[src/rtl/instr_decode_ctrl.sv]
// Instruction decode and sequencing control for a single-issue 24-bit ISA.
// Drives datapath enables combinationally; tracks LD writeback, HALT, Z flag and a PC shadow.
module instr_decode_ctrl (
  input  logic        CLK,
  input  logic        reset,
  input  logic [23:0] instr,
  input  logic        alu_zero,
  output logic        PCSrc,
  output logic [7:0]  immediate,
  output logic [3:0]  rd_addr,
  output logic [3:0]  rs_addr,
  output logic [3:0]  rt_addr,
  output logic [7:0]  imm_data,
  output logic [1:0]  alu_op,
  output logic        alu_src_imm,
  output logic        reg_we,
  output logic        mem_re,
  output logic        mem_we,
  output logic        wb_sel,
  output logic        halted,
  output logic [7:0]  pc_shadow
);

  typedef enum logic [1:0] {
    ST_RUN     = 2'd0,
    ST_LOAD_WB = 2'd1,
    ST_HALT    = 2'd2
  } state_e;

  localparam logic [3:0] OP_ADD  = 4'h1;
  localparam logic [3:0] OP_SUB  = 4'h2;
  localparam logic [3:0] OP_ADDI = 4'h3;
  localparam logic [3:0] OP_LD   = 4'h4;
  localparam logic [3:0] OP_ST   = 4'h5;
  localparam logic [3:0] OP_JMP  = 4'h6;
  localparam logic [3:0] OP_BEQ  = 4'h7;
  localparam logic [3:0] OP_BNE  = 4'h8;
  localparam logic [3:0] OP_CMP  = 4'h9;
  localparam logic [3:0] OP_HALT = 4'hF;

  localparam logic [1:0] ALU_ADD  = 2'b00;
  localparam logic [1:0] ALU_SUB  = 2'b01;
  localparam logic [1:0] ALU_PASS = 2'b10;

  state_e      state_q, state_d;
  logic        z_flag_q, z_flag_d;
  logic [7:0]  pc_q, pc_d;
  logic [3:0]  opcode_s;

  assign opcode_s  = instr[23:20];
  assign rd_addr   = instr[19:16];
  assign rs_addr   = instr[15:12];
  assign rt_addr   = instr[11:8];
  assign imm_data  = instr[7:0];
  assign halted    = (state_q == ST_HALT);
  assign pc_shadow = pc_q;

  // Decode: control outputs and next-state values
  always_comb begin
    PCSrc       = 1'b0;
    immediate   = instr[7:0];
    alu_op      = ALU_ADD;
    alu_src_imm = 1'b0;
    reg_we      = 1'b0;
    mem_re      = 1'b0;
    mem_we      = 1'b0;
    wb_sel      = 1'b0;
    state_d     = state_q;
    z_flag_d    = z_flag_q;
    // Outputs stay quiet while reset is held even though state already reads RUN
    if (reset) begin
      state_d  = ST_RUN;
      z_flag_d = 1'b0;
    end else begin
      case (state_q)
        ST_RUN: begin
          case (opcode_s)
            OP_ADD: begin
              reg_we = 1'b1;
            end
            OP_SUB: begin
              alu_op   = ALU_SUB;
              reg_we   = 1'b1;
              z_flag_d = alu_zero;
            end
            OP_ADDI: begin
              alu_src_imm = 1'b1;
              reg_we      = 1'b1;
            end
            OP_LD: begin
              mem_re    = 1'b1;
              PCSrc     = 1'b1;
              immediate = pc_q;
              state_d   = ST_LOAD_WB;
            end
            OP_ST: begin
              mem_we = 1'b1;
              alu_op = ALU_PASS;
            end
            OP_JMP: begin
              PCSrc = 1'b1;
            end
            OP_BEQ: begin
              PCSrc = z_flag_q;
            end
            OP_BNE: begin
              PCSrc = ~z_flag_q;
            end
            OP_CMP: begin
              alu_op   = ALU_SUB;
              z_flag_d = alu_zero;
            end
            OP_HALT: begin
              PCSrc     = 1'b1;
              immediate = pc_q;
              state_d   = ST_HALT;
            end
            default: begin
              state_d = ST_RUN;
            end
          endcase
        end
        // Writeback completes regardless of what the ROM re-presents
        ST_LOAD_WB: begin
          mem_re  = 1'b1;
          wb_sel  = 1'b1;
          reg_we  = 1'b1;
          state_d = ST_RUN;
        end
        ST_HALT: begin
          PCSrc     = 1'b1;
          immediate = pc_q;
          state_d   = ST_HALT;
        end
        default: begin
          state_d = ST_RUN;
        end
      endcase
    end
    pc_d = PCSrc ? immediate : (pc_q + 8'd1);
  end

  // State, Z flag and PC shadow registers
  always_ff @(posedge CLK or posedge reset) begin
    if (reset) begin
      state_q  <= ST_RUN;
      z_flag_q <= 1'b0;
      pc_q     <= 8'd0;
    end else begin
      state_q  <= state_d;
      z_flag_q <= z_flag_d;
      pc_q     <= pc_d;
    end
  end

endmodule

[config.mk]
export PLATFORM = ihp-sg13g2
export DESIGN_NAME = instr_decode_ctrl
export DESIGN_NICKNAME = d
export VERILOG_FILES = /design/src/rtl/instr_decode_ctrl.sv
export SDC_FILE = /design/constraint.sdc
export NUM_CORES = 1
export LEC_CHECK = 0
export BUFFER_PORTS_ARGS = -buffer_cell sg13g2_buf_2
export CORE_AREA = 24 24 87 90
export DETAILED_ROUTE_END_ITERATION = 8
export DIE_AREA = 0 0 111 114
export PLACE_DENSITY = 0.78
export SYNTH_ARGS = -nofsm -noshare
export SYNTH_HDL_FRONTEND = slang
export SYNTH_SLANG_ARGS = --single-unit
[constraint.sdc]
create_clock -name CLK -period 1.2 [get_ports CLK]
set_clock_uncertainty 0.05 [all_clocks]
set_input_delay 0.18 -clock CLK [delete_from_list [all_inputs] [get_ports CLK]]
set_output_delay 0.18 -clock CLK [all_outputs]
set_load 0.01 [all_outputs]
==> flow_results.org, run 1 <==
** Outcome
- The run finished, with violations left.
- The final reports fail on negative setup slack.

** Hold path
- The startpoint identified for the worst hold timing path is instr[3].
- Worst hold endpoint :: pc_shadow[3]
- The worst hold path was traced through 3 stages.
- In this run the worst hold path is classified as input pin to register.

** Run
- Number of maximum-capacitance constraint violations :: 0

** Routing
- After detailed routing, the number of remaining DRC violations is 0.
- Dividing the detail-routed wire length by the instance count gives 25.90 um.
- Highest routed layer :: Metal5
- Routed wl Metal3 :: 2.244 mm
- Metal2 wire length :: 2.876 mm
- Across all layers, the routed design uses 1,155 vias.
- Number of routed nets with antenna violations :: 0
- In the detailed route, the total length drawn on Metal4 is 128 um.
- For this run, the detailed router's first-pass iteration total came to 4.
- Overall routed net length :: 5.257 mm
- The detailed router finished its first iteration with 78 violations.
- Via-to-Cell Ratio :: 5.690

** Layout
- 0 antenna diodes ended up in the layout.
- Leaving out fill and tap cells, the most frequent cell in the layout is sg13g2_buf_2.
- The library cells used most frequently in the layout, excluding fill and tap cells, are 56 x sg13g2_buf_2, 31 x sg13g2_buf_1, 20 x sg13g2_inv_1.
- Final nets :: 231
- The finished cells cover 2335 um2.
- Relative to the synthesized area, the layout overhead comes to 38.69%.
- Counting the fill cells in the layout gives 219.
- Cells with a size suffix above 1 make up 37.93% of the layout.
- Layout Utilization :: 61.40%

** Placed design
- At the end of routability-driven placement, the weighted congestion stood at 0.5447.
- Worst setup slack before clock tree synthesis :: -0.04647 ns
- Number of port buffers :: 47
- Dpl hpwl :: 4.276 mm
- Once placement finished, the instance area stood at 2101 um2.

** Synth
- Average cell area after synthesis :: 12.38 um2
- Total of warnings raised by yosys :: 1
- The biggest area contributor in the post-synthesis netlist is sg13g2_dfrbpq_1.
- Synthesized area :: 1684 um2
- Summing the areas of all compound-gate instances in the mapped netlist gives 18.10% of the synthesized area.
- Share of cell area taken by muxes after synthesis :: 2.155%
- Number of register bits inferred by synthesis :: 11
- Share of the yosys chip area belonging to registers :: 32.01%
- After Yosys synthesis, and, or, nand and nor cells account for 28.56% of the synthesized area.
- After synthesis, the largest area contributor takes up 32.01% of total cell area.
- Synth area leaders :: sg13g2_dfrbpq_1 32%, sg13g2_o21ai_1 10%, sg13g2_buf_1 9.1%
- Xor and xnor fraction of the mapped netlist area :: 0%
- Dominant register cell in the synthesized netlist :: sg13g2_dfrbpq_1
- Library cells used by synthesis :: 30
- By area, the combinational part of the netlist is dominated by simple AND/OR/NAND/NOR gates.
- After technology mapping, the gate count stands at 136.
- Net Count, Synth :: 163

** Floorplan
- Area enclosed by the die boundary :: 12,650 um2
- Number of cell rows :: 16
- Initial core utilization :: 44.27%
- The die is 114 um tall.
- The flow inserted 0 tap cells.
- The die is 111 um wide.
- Area inside the core boundary :: 3803 um2
- Pin placement for this block handled 72 I/O pins.

** Clocking
- CTS tree :: built
- In this run, CTS created clock tree buffers numbering 3.
- Number of buffers on the longest clock path :: 2
- CTS hold repair buffers :: 0
- For the worst-skew pair, the clock arrives at the later sink with an insertion delay of 0.17 ns.
- Clock-pin slew was measured on the worst setup and hold paths at 0.07 ns.
- CTS placed an instance of sg13g2_buf_2 at the clock tree root.
- Sink Count :: 11
- CTS built an H-tree with a depth of 1.

** Worst setup path
- Together, buffers and inverters on the worst path number 2.
- STA puts the critical path data required time at 0.97 ns.
- The worst register-to-register path begins at state_q[0].
- Classification of the worst setup path :: register to output port
- Worst-path fanout max :: 5
- In this run the register-to-register setup slack is -0.02 ns.
- Broken down by cell family, the worst path's largest delay share belongs to simple AND/OR/NAND/NOR gates.
- STA classifies the critical path endpoint as an output port.
- Measured in cells, the most critical reg-to-reg path has a length of 9.
- The slowest stage of the critical path is the sg13g2_and4_2 cell.
- Largest stage delay, worst path :: 0.23 ns
- Walking the worst path, the cells encountered are nor3_2 -> and4_2 -> a21oi_2 -> buf_8 -> o21ai_1 -> buf_2.
- In this run the critical register-to-register path is captured at pc_shadow[4].
- The worst setup path is launched from a register.
- Signal arrival time at the worst endpoint :: 1.10 ns

** Timing
- Number of max-fanout violations in the final report :: 0
- Across all hold checks on the routed design, the worst slack comes to 0.1414 ns.
- Measured against its own limit, the worst slew margin works out to 90.02%.
- Setup violations remaining at the end of the flow were counted as 17.
- Actual transition at the worst max-transition pin :: 0.2503 ns
- Setup slack on the critical path of the routed design comes to -0.1298 ns.
- Of the available clock period, the critical path in the final layout requires 110.8%.
- RSZ-0062 raised after global routing :: yes
- After layout, the minimum clock period comes to 1.330 ns.
- The hold violation count in the final report was 0.
- Highest clock rate :: 752.0 MHz
- The number of pins exceeding their max-slew limit in the final report came to 0.

** Global routing
- The number of antenna violations at the first check in global routing is 0.
- Remaining global-route overflow :: 0
- Largest net degree at the start of global routing :: 9
- The first global-routing pass estimated 7.675 mm of wire.
- Number of global-route vias before repair :: 1,086
- Global routing used 5.579% of the available tracks.

** Power and ir drop
- The share of total power dissipated in sequential elements is 52.8%.
- Combinational share of power :: 37.5%
- Peak supply drop :: 4.424 mV
- Ratio of total power to cell area :: 584.9 nW/um2
- Internal power comes to 0.9576 mW.
- Summed over all cells, the static leakage comes to 104.4 nW.
- Summed over all nets, the switching power comes to 0.4082 mW.
- In this run switching power makes up 29.89% of total power.
- Relative contribution of the clock network to total power :: 9.7%
## cell type report
type | count | area (um2) | share of cell area [%]
clock buffers | 3 | 27.22 | 1.166
clock inverters | 1 | 5.443 | 0.2331
inverters | 20 | 110.7 | 4.740
multi-input cells | 80 | 860.0 | 36.83
flip-flops and latches | 11 | 540.7 | 23.15
repair buffers | 88 | 791.1 | 33.88
## logic make-up after synthesis
logic type / count (synthesis)
and+or+nand+nor: 49
buffers and inverters: 45
AOI/OAI and AO/OA: 29
DFF: 11
muxes: 2
## metal layers
metal | up-vias | global-route usage (%)
Metal5 | - | 0
Metal4 | 2 | 0
Metal3 | 36 | 7.985
Metal2 | 533 | 15.35
Metal1 | 584 | -
## tightest hold or removal path, stage by stage
cell	delay, ns
sg13g2_buf_2	0.07
sg13g2_nor2b_2	0.05
sg13g2_a221oi_1	0.04
## flip-flops by register name (all words and copies together) (netlist names)
register	cells
pc_shadow	8
z_flag_q	1
state_q	2
## what timing repair did
item,4_1_cts,5_1_grt
setup buffers,11,7
gates resized for setup,8,10
endpoints found under the setup margin,12,22
pin swaps,6,6
hold endpoints to repair,0,0
## Yosys cell counts (3+ instances only)
cell             count
sg13g2_a221oi_1      6
sg13g2_and2_1        6
sg13g2_buf_1        21
sg13g2_dfrbpq_1     11
sg13g2_inv_1        20
sg13g2_nand2_1      10
sg13g2_nor2_1        4
sg13g2_nor2_2        3
sg13g2_nor2b_1       6
sg13g2_nor3_1        4
sg13g2_nor4_1        3
sg13g2_o21ai_1      19
## metrics by stage
step	setup TNS (ns)	std cells	power, mW
after floorplan	0	136	1.002
after global placement	-0.0006882	183	1.209
after detailed placement	-0.2202	183	1.223
after CTS	-0.5313	198	1.363
after global routing	-2.737	203	1.454
final	-1.099	203	1.366
## how the worst max path moves through the flow
stage / startpoint / endpoint / slack (ns) / depth (start not counted)
after floorplan: state_q[0] / immediate[1] / 0.12 / 5
after global placement: instr[23] / immediate[4] / -0.0007 / 7
after detailed placement: instr[23] / immediate[6] / -0.05 / 7
after CTS: state_q[0] / immediate[6] / -0.08 / 6
after global routing: state_q[0] / immediate[6] / -0.22 / 6
final: state_q[0] / immediate[6] / -0.13 / 6
## power by group through the flow
stage	registers [mW]	logic (mW)	clock network [mW]
2_1_floorplan	0.750	0.252	0
6_report	0.721	0.512	0.132
5_1_grt	0.735	0.568	0.152
4_1_cts	0.720	0.507	0.135
3_3_place_gp	0.726	0.483	0
3_5_place_dp	0.729	0.495	0
(Power assumes the default switching activity.)
==> run 2, diff against run 1 <==
clock period = 1.6 ns   (was 1.2 ns; I/O delays follow)
==> run 2 against run 1 <==
Sequential share of layout area increased by 3.6 points; global-route usage decreased by 0.36 points; non-clock buffer count decreased by 30; highest routed layer is now Metal4; clock-buffer cell count unchanged; total power decreased by 27%; sequential cell count unchanged; the flow now finishes without violations; largest power group unchanged; via count decreased by 10%; critical path depth unchanged.
==> flow_results.org, run 2 (same netlist as run 1, synthesis figures left out) <==
** Global routing
- The number of antenna violations at the first check in global routing was 0 (unchanged).
- GR Util Metal2 :: 13.61% (was 15.35%)
- The most utilized layer in the global route result is Metal2 (unchanged).
- The wire length of the first global-routing pass was 7.128 mm (was 7.675 mm).
- Global routing Metal3 resource utilization :: 8.014% (was 7.985%)
- The all-layer global routing usage came to 5.218% (was 5.579%).
- Number of global-route vias before repair :: 981 (was 1,086)
- The leftover overflow at the end of global routing is 0 (unchanged).
- Metal4 Resource Use GR :: 0% (unchanged)
- The largest net degree at the start of global routing came to 9 (unchanged).

** Timing
- The worst path uses 93.92% of the clock period.
- Highest clock rate :: 665.5 MHz
- The final total negative setup slack is 0 ns (was -1.099 ns).
- The final number of setup-violating endpoints came to 0 (was 17).
- Final setup slack of the worst path :: 0.09733 ns (was -0.1298 ns)
- Actual transition at the worst max-transition pin :: 0.3206 ns (was 0.2503 ns)
- RSZ-0062 raised after global routing :: no (was yes)
- Final Hold Viols :: 0 (unchanged)
- Number of max-fanout violations in the final report :: 0 (unchanged)
- The max-slew headroom at the worst pin came to 87.21% (was 90.02%).
- The number of pins exceeding their max-slew limit in the final report is 0 (unchanged).
- Final critical-path required period :: 1.503 ns

** Layout
- Area Growth Syn to Fin :: 19.94% (was 38.69%)
- Commonest non-fill, non-tap cell in the layout :: sg13g2_buf_2 (unchanged)
- Most used cells in the layout excluding fill and tap cells :: 51 x sg13g2_buf_2, 21 x sg13g2_inv_1, 19 x sg13g2_o21ai_1 (was 56 x sg13g2_buf_2, 31 x sg13g2_buf_1, 20 x sg13g2_inv_1)
- Final nets :: 201 (was 231)
- The final antenna diode count is 0 (unchanged).
- Max FFs per register :: 8 (unchanged)
- Layout cell share with drive strength beyond 1 :: 34.68% (was 37.93%)
- The final-layout fill cell count is 228 (was 219).

** Worst setup path
- Counting stages on the worst path, the most repeated cell is sg13g2_buf_2.
- Top Family by Delay on Critical Path :: simple AND/OR/NAND/NOR gates (unchanged)
- Startpoint types :: register (unchanged)
- Register-to-register setup slack :: 0.35 ns (was -0.02 ns)
- Ordered cell list for the critical path: nor3_2 -> and4_2 -> a21oi_1 -> buf_2 -> o21ai_1 -> buf_2 (was nor3_2 -> and4_2 -> a21oi_2 -> buf_8 -> o21ai_1 -> buf_2).
- The critical path arrival was 1.21 ns (was 1.10 ns).
- The number of cells traversed by the worst register-to-register path is 6 (was 9).
- The endpoint required time on the critical path was 1.31 ns (was 0.97 ns).
- The total buffers and inverters traversed by the critical path came to 2 (unchanged).
- Endpoint class of the critical path :: output port (unchanged)
- The slowest stage cell on the critical path was sg13g2_and4_2 (unchanged).
- The number of cells on the critical path is 6 (unchanged).
- The worst-path maximum fanout came to 7 (was 5).
- Classification of the worst setup path :: register to output port (unchanged)
- Largest stage delay, worst path :: 0.24 ns (was 0.23 ns)

** Floorplan
- Initial core utilization :: 44.27% (unchanged)
- The floorplan die height was 114 um (unchanged).
- The core area was 3803 um2 (unchanged).
- Area enclosed by the die boundary :: 12,650 um2 (unchanged)
- The number of tap cells added at floorplan was 0 (unchanged).
- The overall die width is 111 um (unchanged).
- The number of primary I/O pins was 72 (unchanged).
- Number of cell rows :: 16 (unchanged)

** Power and ir drop
- Combinational share of power :: 35.1% (was 37.5%)
- Leakage component of the power :: 121.2 nW (was 104.4 nW)
- The total internal power is 0.6983 mW (was 0.9576 mW).
- The sequential share of power came to 55.0% (was 52.8%).
- The total net switching power is 0.2927 mW (was 0.4082 mW).
- Ratio of total power to cell area :: 490.8 nW/um2 (was 584.9 nW/um2)
- Net switching share of the total power :: 29.53% (was 29.89%)
- The clock share of power was 9.8% (was 9.7%).
- Peak supply drop :: 4.640 mV (was 4.424 mV)

** Routing
- The average wire length per cell after detail routing is 27.17 um (was 25.90 um).
- The detailed-routed wire length on Metal3 was 2.138 mm (was 2.244 mm).
- Drt initial violations :: 121 (was 78)
- Final routed DRC violation total :: 0 (unchanged)
- The via total after detailed routing was 1,039 (was 1,155).
- Overall routed net length :: 4.701 mm (was 5.257 mm)
- The number of nets still failing antenna checks after routing came to 0 (unchanged).
- Wire length on Metal4 :: 234 um (was 128 um)
- The detailed-routing iteration count for the pre-antenna-repair pass came to 4 (unchanged).
- The total routed wire length on the Metal2 layer came to 2.327 mm (was 2.876 mm).
- The detail-routed via count per cell came to 6.006 (was 5.690).

** Clocking
- The H-tree level count came to 1 (unchanged).
- Buffer type at the clock tree root :: sg13g2_buf_2 (unchanged)
- The number of clock buffers inserted by TritonCTS came to 3 (unchanged).
- The worst-skew pair later-pin latency came to 0.16 ns (was 0.17 ns).
- The maximum root-to-sink buffer count came to 2 (unchanged).
- Clock transition at the registers of the reported paths :: 0.07 ns (about the same)
- CTS tree :: built (unchanged)
- The number of hold buffers added after CTS was 0 (unchanged).
- Sink Count :: 11 (unchanged)

** Run
- The max-cap violation count is 0 (unchanged).

** Placed design
- Number of port buffers :: 47 (unchanged)
- The minimum setup slack after placement was 0.1452 ns (was -0.04647 ns).
- The weighted congestion at the end of routability-driven global placement was 0.5469 (was 0.5447).
- The estimated wirelength of the detail-placed design came to 4.055 mm (was 4.276 mm).

** Outcome
- Result of the run :: complete, no violations (was complete, but fails checks)

** Hold path
- The classification of the worst-slack hold path was input pin to register (unchanged).
- Worst hold path depth :: 3 (unchanged)
==> run 2: power by group through the flow <==
stage	combinational, mW	clock (mW)	sequential (mW)
6_report	0.348	0.0973	0.546
5_1_grt	0.389	0.112	0.560
4_1_cts	0.354	0.102	0.546
3_5_place_dp	0.352	0	0.554
3_3_place_gp	0.341	0	0.550
2_1_floorplan	0.189	0	0.562
==> run 2: final cells by class <==
class                           instances  area, um2  area share [%]
Clock buffer                            3      27.22           1.348
Timing Repair Buffer                   58      515.3           25.52
Multi-Input combinational cell         80      821.9           40.70
Inverter                               20      108.9           5.391
Sequential cell                        11      540.7           26.77
Clock inverter                          1      5.443          0.2695
==> run 2: final timing paths <==
path | start | end
max in group asynchronous | reset | pc_shadow[4]
worst min-delay path | instr[5] | pc_shadow[5]
min in group asynchronous | reset | state_q[0]
worst max register to register | state_q[1] | pc_shadow[5]
worst min register to register | pc_shadow[3] | pc_shadow[3]
worst max-delay path | state_q[0] | immediate[7]
==> run 2: tightest hold or removal path, cell delays in order <==
cell	delay [ns]
sg13g2_buf_2	0.06
sg13g2_nor2b_1	0.06
sg13g2_a221oi_1	0.04
==> run 2: stage by stage <==
| stage | utilization, % | hold WS (ns) | cells | area [um2] | total power [mW] |
|---|---|---|---|---|---|
| final | 53.10 | 0.2168 | 173 | 2019 | 0.9912 |
| after detailed placement | 51.62 | 0.2717 | 166 | 1963 | 0.9055 |
| after global routing | 53.10 | 0.2010 | 173 | 2019 | 1.061 |
| after CTS | 52.48 | 0.2058 | 170 | 1996 | 1.002 |
| after global placement | 51.62 | 0.2635 | 166 | 1963 | 0.8910 |
| after floorplan | - | 0.2383 | 136 | 1684 | 0.7517 |
==> run 2: timing repair <==
action / 4_1_cts / 5_1_grt
setup buffers: 0 / 3
setup endpoints to repair: 0 / 4
resized for setup: 0 / 1
==> run 2: routing by layer <==
| layer | part of all wire [%] | up-vias |
|---|---|---|
| Metal1 | - | 523 |
| Metal2 | 50 | 470 |
| Metal3 | 45 | 46 |
| Metal4 | 5.0 | 0 |
| Metal5 | 0 | - |
